--- src/rtl/bvb_bank_sched_pkg.sv ---
`default_nettype none
// ============================================================================
// Module      : bvb_bank_sched_pkg
// Description : Shared sizing constants, FSM state encoding and ID decode
//               helpers for the banked-vector-buffer bank scheduler.
// Revision    : 1.0 - initial release
// ============================================================================
package bvb_bank_sched_pkg;

    localparam int CHANNEL_NUM = 4;
    localparam int COL_ID_SIZE = 10;
    localparam int BANK_BITS   = 2;
    localparam int BANK_LSB    = 7;
    localparam int BANK_NUM    = 2 ** BANK_BITS;
    localparam int CNT_W       = 16;

    typedef enum logic [0:0] {
        ST_RUN   = 1'b0,
        ST_FLUSH = 1'b1
    } sched_state_e;

    // Bank select field of a column ID.
    function automatic logic [BANK_BITS-1:0] id_bank(input logic [COL_ID_SIZE-1:0] col_id);
        return col_id[BANK_LSB +: BANK_BITS];
    endfunction

    // Row offset inside the selected bank.
    function automatic logic [BANK_LSB-1:0] id_offset(input logic [COL_ID_SIZE-1:0] col_id);
        return col_id[BANK_LSB-1:0];
    endfunction

endpackage
`default_nettype wire

--- src/rtl/bvb_bank_sched_arb.sv ---
`default_nettype none
// ============================================================================
// Module      : bvb_rr_arbiter
// Description : Round-robin arbiter with N requesters. The grant goes to the
//               first requester at or after the pointer (wrapping modulo N);
//               the pointer then moves just past the grantee. N need not be a
//               power of two.
// Revision    : 1.0 - initial release
// ============================================================================
module bvb_rr_arbiter #(
    parameter int N = 4
) (
    input  logic         clk,
    input  logic         rst,
    input  logic         clr,
    input  logic [N-1:0] req,
    output logic [N-1:0] grant
);

    localparam int PW = (N > 1) ? $clog2(N) : 1;
    localparam int CW = PW + 1;

    logic [PW-1:0] ptr_q;
    logic [PW-1:0] ptr_d;
    logic [CW-1:0] cand;
    logic          found;

    // Scan requesters starting at the pointer; the extra candidate bit lets
    // ptr+i exceed N before the single-subtract wrap.
    always_comb begin
        grant = '0;
        ptr_d = ptr_q;
        found = 1'b0;
        cand  = '0;
        for (int i = 0; i < N; i++) begin
            cand = {1'b0, ptr_q} + CW'(i);
            if (cand >= CW'(N)) begin
                cand = cand - CW'(N);
            end
            if (!found && req[cand[PW-1:0]]) begin
                found                = 1'b1;
                grant[cand[PW-1:0]]  = 1'b1;
                ptr_d = (cand[PW-1:0] == PW'(N - 1)) ? '0 : cand[PW-1:0] + PW'(1);
            end
        end
        if (clr) begin
            ptr_d = '0;
        end
    end

    // Pointer register; holds whenever nothing is granted.
    always_ff @(posedge clk) begin
        if (rst) begin
            ptr_q <= '0;
        end else begin
            ptr_q <= ptr_d;
        end
    end

endmodule
`default_nettype wire

--- src/rtl/bvb_bank_sched.sv ---
`default_nettype none
// ============================================================================
// Module      : bvb_bank_sched
// Description : Per-cycle bank scheduler. Maps each channel's head column ID
//               to a bank, arbitrates per bank (round robin), pops granted
//               IDs, drives one registered read address per bank and, two
//               cycles after the grant, tells the output mux which bank feeds
//               which channel. Supports vector-FIFO back-pressure and a
//               flush/drain sequence that resets the arbitration pointers.
//               Optional: define BVB_SCHED_STATS_EN to build the per-bank
//               saturating conflict counters (otherwise conflict_cnt is 0).
// Revision    : 1.0 - initial release
// ============================================================================
module bvb_bank_sched
    import bvb_bank_sched_pkg::*;
(
    input  logic                             clk,
    input  logic                             rst,
    input  logic [CHANNEL_NUM*COL_ID_SIZE-1:0] id,
    input  logic [CHANNEL_NUM-1:0]           id_fifo_empty,
    output logic [CHANNEL_NUM-1:0]           id_fifo_read,
    input  logic [CHANNEL_NUM-1:0]           vec_fifo_afull,
    output logic [BANK_NUM-1:0]              bank_en,
    output logic [BANK_NUM*BANK_LSB-1:0]     bank_addr,
    output logic [CHANNEL_NUM-1:0]           route_valid,
    output logic [CHANNEL_NUM*BANK_BITS-1:0] route_bank,
    input  logic                             flush,
    output logic                             flush_done,
    output logic [BANK_NUM*CNT_W-1:0]        conflict_cnt
);

    logic [CHANNEL_NUM-1:0][BANK_BITS-1:0]  ch_bank;
    logic [CHANNEL_NUM-1:0][BANK_LSB-1:0]   ch_off;
    logic [CHANNEL_NUM-1:0]                 req;
    logic [CHANNEL_NUM-1:0]                 grant;
    logic [BANK_NUM-1:0][CHANNEL_NUM-1:0]   bank_req;
    logic [BANK_NUM-1:0][CHANNEL_NUM-1:0]   bank_grant;

    sched_state_e                           state_q, state_d;
    logic                                   drained;
    logic                                   ptr_clr;

    logic [BANK_NUM-1:0]                    bank_en_q, bank_en_d;
    logic [BANK_NUM-1:0][BANK_LSB-1:0]      bank_addr_q, bank_addr_d;
    logic [CHANNEL_NUM-1:0]                 s1_valid_q, s1_valid_d;
    logic [CHANNEL_NUM-1:0][BANK_BITS-1:0]  s1_bank_q, s1_bank_d;
    logic [CHANNEL_NUM-1:0]                 route_valid_q, route_valid_d;
    logic [CHANNEL_NUM-1:0][BANK_BITS-1:0]  route_bank_q, route_bank_d;
    logic                                   flush_done_q, flush_done_d;

    // Only the bank and offset fields of an ID matter here.
    logic [CHANNEL_NUM*COL_ID_SIZE-1:0]     unused_id;
    assign unused_id = id;

    // Decode head IDs and build per-bank request vectors. Requests are
    // suppressed during reset so nothing is popped while the pipe is cleared.
    always_comb begin
        ch_bank  = '0;
        ch_off   = '0;
        req      = '0;
        bank_req = '0;
        for (int c = 0; c < CHANNEL_NUM; c++) begin
            ch_bank[c] = id_bank(id[c*COL_ID_SIZE +: COL_ID_SIZE]);
            ch_off[c]  = id_offset(id[c*COL_ID_SIZE +: COL_ID_SIZE]);
            req[c]     = !id_fifo_empty[c] && !vec_fifo_afull[c] &&
                         (state_q == ST_RUN) && !flush && !rst;
        end
        for (int b = 0; b < BANK_NUM; b++) begin
            for (int c = 0; c < CHANNEL_NUM; c++) begin
                bank_req[b][c] = req[c] && (ch_bank[c] == BANK_BITS'(b));
            end
        end
    end

    for (genvar b = 0; b < BANK_NUM; b++) begin : g_bank_arb
        bvb_rr_arbiter #(
            .N (CHANNEL_NUM)
        ) u_arb (
            .clk   (clk),
            .rst   (rst),
            .clr   (ptr_clr),
            .req   (bank_req[b]),
            .grant (bank_grant[b])
        );
    end

    // Fold bank grants into per-channel pops, bank enables/addresses and the
    // stage-1 routing information that follows the read by one cycle.
    always_comb begin
        grant       = '0;
        bank_en_d   = '0;
        bank_addr_d = '0;
        s1_bank_d   = '0;
        for (int b = 0; b < BANK_NUM; b++) begin
            bank_en_d[b] = |bank_grant[b];
            for (int c = 0; c < CHANNEL_NUM; c++) begin
                if (bank_grant[b][c]) begin
                    grant[c]       = 1'b1;
                    bank_addr_d[b] = ch_off[c];
                end
            end
        end
        for (int c = 0; c < CHANNEL_NUM; c++) begin
            s1_bank_d[c] = grant[c] ? ch_bank[c] : '0;
        end
        s1_valid_d    = grant;
        route_valid_d = s1_valid_q;
        route_bank_d  = s1_bank_q;
    end

    // RUN/FLUSH control: drain both pipeline stages, then clear pointers and
    // pulse flush_done as the scheduler returns to RUN.
    always_comb begin
        state_d      = state_q;
        ptr_clr      = 1'b0;
        flush_done_d = 1'b0;
        drained      = (s1_valid_q == '0) && (route_valid_q == '0);
        case (state_q)
            ST_RUN: begin
                if (flush) begin
                    state_d = ST_FLUSH;
                end
            end
            ST_FLUSH: begin
                if (drained) begin
                    state_d      = ST_RUN;
                    ptr_clr      = 1'b1;
                    flush_done_d = 1'b1;
                end
            end
            default: begin
                state_d = ST_RUN;
            end
        endcase
    end

    // State, bank-read stage and routing stage registers.
    always_ff @(posedge clk) begin
        if (rst) begin
            state_q       <= ST_RUN;
            bank_en_q     <= '0;
            bank_addr_q   <= '0;
            s1_valid_q    <= '0;
            s1_bank_q     <= '0;
            route_valid_q <= '0;
            route_bank_q  <= '0;
            flush_done_q  <= 1'b0;
        end else begin
            state_q       <= state_d;
            bank_en_q     <= bank_en_d;
            bank_addr_q   <= bank_addr_d;
            s1_valid_q    <= s1_valid_d;
            s1_bank_q     <= s1_bank_d;
            route_valid_q <= route_valid_d;
            route_bank_q  <= route_bank_d;
            flush_done_q  <= flush_done_d;
        end
    end

`ifdef BVB_SCHED_STATS_EN
    logic [BANK_NUM-1:0][CNT_W-1:0] conflict_q, conflict_d;

    // Count cycles in which two or more channels contend for a bank.
    always_comb begin
        conflict_d = conflict_q;
        for (int b = 0; b < BANK_NUM; b++) begin
            if ((state_q == ST_RUN) && ($countones(bank_req[b]) >= 2) &&
                (conflict_q[b] != {CNT_W{1'b1}})) begin
                conflict_d[b] = conflict_q[b] + CNT_W'(1);
            end
        end
    end

    // Counters are cleared by reset only, never by flush.
    always_ff @(posedge clk) begin
        if (rst) begin
            conflict_q <= '0;
        end else begin
            conflict_q <= conflict_d;
        end
    end

    assign conflict_cnt = conflict_q;
`else
    assign conflict_cnt = '0;
`endif

    assign id_fifo_read = grant;
    assign bank_en      = bank_en_q;
    assign bank_addr    = bank_addr_q;
    assign route_valid  = route_valid_q;
    assign route_bank   = route_bank_q;
    assign flush_done   = flush_done_q;

endmodule
`default_nettype wire

--- config.mk ---
export PLATFORM = ihp-sg13g2
export DESIGN_NAME = bvb_bank_sched
export DESIGN_NICKNAME = d
export VERILOG_FILES = /design/src/rtl/bvb_bank_sched_pkg.sv /design/src/rtl/bvb_bank_sched_arb.sv /design/src/rtl/bvb_bank_sched.sv
export SDC_FILE = /design/constraint.sdc
export NUM_CORES = 1
export LEC_CHECK = 0
export BUFFER_PORTS_ARGS = -buffer_cell sg13g2_buf_2
export CORE_MARGIN = 24
export CORE_UTILIZATION = 55
export DETAILED_ROUTE_END_ITERATION = 16
export GPL_ROUTABILITY_DRIVEN = 1
export PLACE_DENSITY = 0.95
export SETUP_SLACK_MARGIN = 0.02
export SLEW_MARGIN = 10
export SYNTH_ARGS = -nofsm -noshare
export SYNTH_HDL_FRONTEND = slang
export SYNTH_HIERARCHICAL = 1
export SYNTH_SLANG_ARGS = --single-unit
--- constraint.sdc ---
create_clock -name clk -period 3.1 [get_ports clk]
set_input_delay 0.62 -clock clk [delete_from_list [all_inputs] [get_ports clk]]
set_output_delay 0.62 -clock clk [all_outputs]
set_load 0.005 [all_outputs]
==> flow_metrics.env, run 1 <==
export IMPL_grt_overflow=0
export IMPL_ctsHoldBuffers=0
export IMPL_tightest_slew_ns=0.4664
export IMPL_metal3_length_um=8398
export IMPL_drv_fanout=1
export IMPL_r2r_start="state_q"
export IMPL_grt_pass1_vias=3910
export IMPL_cts_resized=0
export IMPL_cp_end_kind="primary output"
export IMPL_start_util=0.5799
export IMPL_die_x_um=163.1
export IMPL_cts_sinks=66
export IMPL_drt_iter0_drc=499
export IMPL_cp_startpoint="flush"
export IMPL_leakagePower_uw=0.2852
export IMPL_setup_violations_final=0
export IMPL_taps=0
export IMPL_finalSetupTns_ns=0
export IMPL_antenna_found_initial=0
export IMPL_hp_start="route_bank_d[1]"
export IMPL_ir_worst_vdd_mv=2.620
export IMPL_critPathKind="in -> out"
export IMPL_clk_latency_ns=0.33
export IMPL_die_area_um2=26620
export IMPL_slew_headroom=0.8140
export IMPL_critPathLaunchType="input pin"
export IMPL_syn_to_final_growth_pct=23.09
export IMPL_num_antenna_cells=0
export IMPL_finalInstanceArea_um2=8976
export IMPL_fin_hold_ws_ns=0.2597
export IMPL_drv_cap=0
export IMPL_grt_max_degree=17
export IMPL_wl_metal2_um=9037
export IMPL_drive_above_1_share=0.2032
export IMPL_grt_pass1_wl_um=28310
export IMPL_required_ns=2.48
export IMPL_cts_buffer_depth=2
export IMPL_dominantRegCellSynth="dfrbpq_1"
export IMPL_routed_wl_um=19210
export IMPL_via_per_inst=6.097
export IMPL_yosysUniqueCellTypes=30
export IMPL_firstDrtPassIters=5
export IMPL_cts_tree="built"
export IMPL_fin_nets=718
export IMPL_place_area_um2=8508
export IMPL_numPortBuffers=95
export IMPL_dp_hpwl_um=15280
export IMPL_violations="fanout limit"
export IMPL_rsz0062_at_grt="no"
export IMPL_netlist_area_um2=7292
export IMPL_htreeDepth=4
export IMPL_synth_seq_cells=66
export IMPL_hold_path_class="reg -> reg"
export IMPL_place_congestion=0.5984
export IMPL_ant_nets=0
export IMPL_path_clk_slew_ns=0.03
export IMPL_grt_usage=0.09710
export IMPL_max_freq_mhz=358.2
export IMPL_synth_cells=486
export IMPL_wl_metal4_um=1724
export IMPL_crit_fanout=8
export IMPL_numCtsBuffers=17
export IMPL_finalCritPeriodShare=0.9004
export IMPL_cts_root_buf="buf_4"
export IMPL_drc=0
export IMPL_yosysSeqAreaShare=0.4434
export IMPL_core_um2=12580
export IMPL_die_y_um=163.1
export IMPL_vias=4140
export IMPL_postCtsSetupRepairBufs=0
export IMPL_critPathArrivalTime_ns=2.17
export IMPL_wl_per_cell_um=28.29
export IMPL_hold_violations=0
export IMPL_avgSynthCellArea_um2=15.00
export IMPL_pwr_density_cell_nw_per_um2=219.3
export IMPL_yosys_warnings=7
export IMPL_drv_slew=0
export IMPL_status="complete, but fails checks"
export IMPL_skew_ns=0.003904
export IMPL_row_count=29
export IMPL_io_pins=164
export IMPL_layout_min_cycle_time_ns=2.791
[registers in the layout, indices dropped and copies added (netlist names)]
name and cells:
bank_addr 28, g_bank_arb.u_arb/ptr_q 8, route_bank 8, route_bank_d 8, bank_en 4, route_valid 4
route_valid_d 4, flush_done 1, state_q 1
[path summary, 6_finish.rpt]
kind	slack [ns]	cells after the start	end
worst min-delay path	0.26	1	route_bank[1]
worst max register to register	0.98	10	bank_addr[4]
worst max-delay path	0.31	9	id_fifo_read[3]
worst min register to register	0.26	1	route_bank[1]
[logic make-up after synthesis]
kind of cell,synth area share
and+or+nand+nor,0.2585
AOI/OAI and AO/OA,0.1756
buffers and inverters,0.1164
DFF,0.4434
other,0.005972
[worst max-delay path, stage by stage]
cell and delay (ns):
buf_2 0.07, nor3_2 0.22, nand2_1 0.12, nor3_1 0.39, nor2_2 0.12, o21ai_1 0.14
a21oi_1 0.16, or4_1 0.24, buf_2 0.10
[cells in the final DEF (no fill, tap or decap), drive strengths merged, types with 10 or more instances in the layout]
cell type | netlist | routed
tiehi | 5 | 66
nor2b | 25 | 25
tielo | 1 | 64
inv | 21 | 35
nor2 | 43 | 43
o21ai | 64 | 64
nor3 | 24 | 24
a221oi | 28 | 28
nand2 | 10 | 10
a21oi | 22 | 22
nand3b | 31 | 31
nand3 | 20 | 20
nand2b | 16 | 16
dfrbpq | 66 | 66
buf | 83 | 138
[per-layer routing]
| layer | global-route usage | share of wire | up-vias |
|---|---|---|---|
| Metal5 | 0 | 0.0025 | - |
| Metal4 | 0.006506 | 0.090 | 10 |
| Metal3 | 0.1481 | 0.44 | 358 |
| Metal2 | 0.2455 | 0.47 | 1828 |
| Metal1 | - | - | 1944 |
[synthesized netlist by cell type, types with 5 or more instances]
master	count	share of area
nor4_1	5	0.0075
nand3_1	20	0.025
nor2b_2	6	0.010
and2_1	8	0.010
nand2b_1	8	0.010
dfrbpq_1	66	0.44
nor3_1	19	0.024
inv_1	21	0.016
nor2_2	7	0.010
nor2b_1	19	0.024
nand2_1	10	0.010
nor3_2	5	0.011
a21oi_1	22	0.027
nand3b_1	31	0.054
buf_1	68	0.068
nand2b_2	8	0.016
nor2_1	36	0.036
a221oi_1	28	0.056
tiehi	5	0.0050
buf_4	10	0.020
o21ai_1	64	0.080
[cell type report]
cell class	count	area, um^2
clock buffers	17	391.9
multi-input cells	310	3166
flip-flops and latches	66	3233
repair buffers	121	1051
tie cells	130	943.5
clock inverters	14	76.20
inverters	21	114.3
fillers	540	3600
[per-stage QoR]
stage,total power (uW),instances,util,worst slack [ns]
4_1_cts,1966,679,0.7138,0.3590
2_1_floorplan,1270,610,-,0.7211
6_report,1968,679,0.7138,0.3086
5_1_grt,2032,679,0.7138,0.1954
3_5_place_dp,1309,648,0.6765,0.3726
3_3_place_gp,1304,648,0.6765,0.4586
[where the power goes]
group          internal, uW  total (uW)  switching [uW]
combinational          46.8         133            85.8
clock                   402         659             257
sequential             1170        1180            4.96
total                  1620        1970             348
No activity file was read; power rests on OpenSTA's default activity.
==> run 2: changes to the inputs <==
--- a/config.mk
+++ b/config.mk
@@ -6,6 +6,7 @@
 export NUM_CORES = 1
 export LEC_CHECK = 0
 export BUFFER_PORTS_ARGS = -buffer_cell sg13g2_buf_2
+export CORE_ASPECT_RATIO = 0.75
 export CORE_MARGIN = 24
 export CORE_UTILIZATION = 55
 export DETAILED_ROUTE_END_ITERATION = 16
==> flow_metrics.env, run 2 (synthesized netlist as in run 1, its figures left out) <==
export IMPL_status="complete, but fails checks"
export IMPL_violations="fanout limit"
export IMPL_drv_slew=0
export IMPL_fillCellCount=553
export IMPL_layout_common_cells="95 x buf_2, 66 x dfrbpq_1, 66 x tiehi"
export IMPL_fin_ws_ns=0.2985
export IMPL_clk_latency_ns=0.33
export IMPL_die_x_um=181.0
export IMPL_grt_pass1_wl_um=28490
export IMPL_fin_nets=715
export IMPL_die_y_um=147.7
export IMPL_layout_min_cycle_time_ns=2.802
export IMPL_die_area_um2=26730
export IMPL_finalCritPeriodShare=0.9037
export IMPL_leakagePower_uw=0.2789
export IMPL_numPortBuffers=95
export IMPL_cts_root_buf="buf_4"
export IMPL_finalSetupTns_ns=0
export IMPL_via_per_inst=6.036
export IMPL_grt_max_degree=17
export IMPL_io_pins=164
export IMPL_wl_metal4_um=1408
export IMPL_postCtsSetupRepairBufs=0
export IMPL_ant_nets=0
export IMPL_skew_ns=0.007935
export IMPL_drv_fanout=1
export IMPL_finalNonFillerCells=676
export IMPL_clock_power_share=0.336
export IMPL_swShare=0.1776
export IMPL_hold_violations=0
export IMPL_tightest_slew_ns=0.4529
export IMPL_power_frac_seq=0.597
export IMPL_comb_power_share=0.067
export IMPL_largest_reg_flops=28
export IMPL_numCtsBuffers=17
export IMPL_num_antenna_cells=0
export IMPL_setup_violations_final=0
export IMPL_intPower_uw=1620
export IMPL_cts_buffer_depth=2
export IMPL_htreeDepth=4
export IMPL_hold_path_class="reg -> reg"
export IMPL_pwr_density_cell_nw_per_um2=220.0
export IMPL_ctsHoldBuffers=0
export IMPL_max_freq_mhz=357.0
export IMPL_critPathLaunchType="input pin"
export IMPL_cts_tree="built"
export IMPL_final_common_cell="buf_2"
export IMPL_critPathArrivalTime_ns=2.18
export IMPL_slew_headroom=0.8194
export IMPL_cp_end_kind="primary output"
export IMPL_metal3_length_um=8524
export IMPL_drive_above_1_share=0.2041
export IMPL_crit_fanout=8
export IMPL_path_clk_slew_ns=0.03
export IMPL_firstDrtPassIters=5
export IMPL_syn_to_final_growth_pct=22.79
export IMPL_vias=4080
export IMPL_place_inst=645
export IMPL_grt_overflow=0
export IMPL_wl_per_cell_um=28.28
export IMPL_multi_input_area_um2=3166
export IMPL_routed_wl_um=19120
export IMPL_grt_usage=0.09573
export IMPL_dp_hpwl_um=15260
export IMPL_taps=0
export IMPL_rsz0062_at_grt="no"
export IMPL_required_ns=2.48
export IMPL_row_count=25
export IMPL_place_congestion=0.5911
export IMPL_critPathKind="in -> out"
export IMPL_antenna_found_initial=0
export IMPL_dp_slack_ns=0.3516
export IMPL_grt_pass1_vias=3976
export IMPL_core_um2=12520
export IMPL_start_util=0.5825
export IMPL_drt_iter0_drc=521
export IMPL_wl_metal2_um=9079
export IMPL_ir_worst_vdd_mv=2.346
export IMPL_cts_sinks=66
export IMPL_cts_resized=0
export IMPL_drc=0
export IMPL_final_seq_area_um2=3233
export IMPL_netSwitchingPower_uw=349.9
export IMPL_drv_cap=0
## run 2: cell count changes in the layout (fill, tap and decap cells not counted)
cell,change
buf_1,-3
## run 2: path summary, 6_finish.rpt
path              startpoint  cells after the start  slack, ns              end
max                      rst                      9       0.30  id_fifo_read[2]
min          route_bank_d[0]                      1       0.26    route_bank[0]
max reg2reg          state_q                     10       0.93     bank_addr[4]
min reg2reg  route_bank_d[0]                      1       0.26    route_bank[0]
## run 2: metrics by stage
stage | util | cell area, um^2 | hold WS, ns | total power (uW)
finish | 0.7152 | 8954 | 0.2566 | 1970
global route | 0.7152 | 8954 | 0.2580 | 2040
CTS | 0.7152 | 8954 | 0.2560 | 1970
detailed placement | 0.6778 | 8486 | 0.2489 | 1309
global placement | 0.6778 | 8486 | 0.2484 | 1305
floorplan | - | 8192 | 0.2464 | 1270
## run 2: critical path, stage by stage
cell and delay (ns):
buf_2 0.11, nor3_2 0.23, nand2_1 0.12, nor3_1 0.36
nor2_1 0.15, a21oi_1 0.11, o21ai_1 0.14, or4_1 0.25
buf_2 0.09
## run 2: cell type report
| cell class | count | area share |
|---|---|---|
| multi-input combinational | 310 | 0.3536 |
| sequential | 66 | 0.3611 |
| clock inverter | 14 | 0.008511 |
| timing repair buffer | 118 | 0.1149 |
| inverter | 21 | 0.01277 |
| tie | 130 | 0.1054 |
| clock buffer | 17 | 0.04377 |
## run 2: power by group through the flow
stage	logic [uW]	registers [uW]	clock network (uW)
2_1_floorplan	82.7	1190	0
3_3_place_gp	117	1190	0
3_5_place_dp	121	1190	0
4_1_cts	122	1180	671
5_1_grt	147	1180	716
6_report	132	1180	661
## run 2: routing by layer
layer   global-route usage  share of wire
Metal5                   0         0.0055
Metal4            0.007116          0.074
Metal3              0.1514           0.45
Metal2              0.2357           0.47
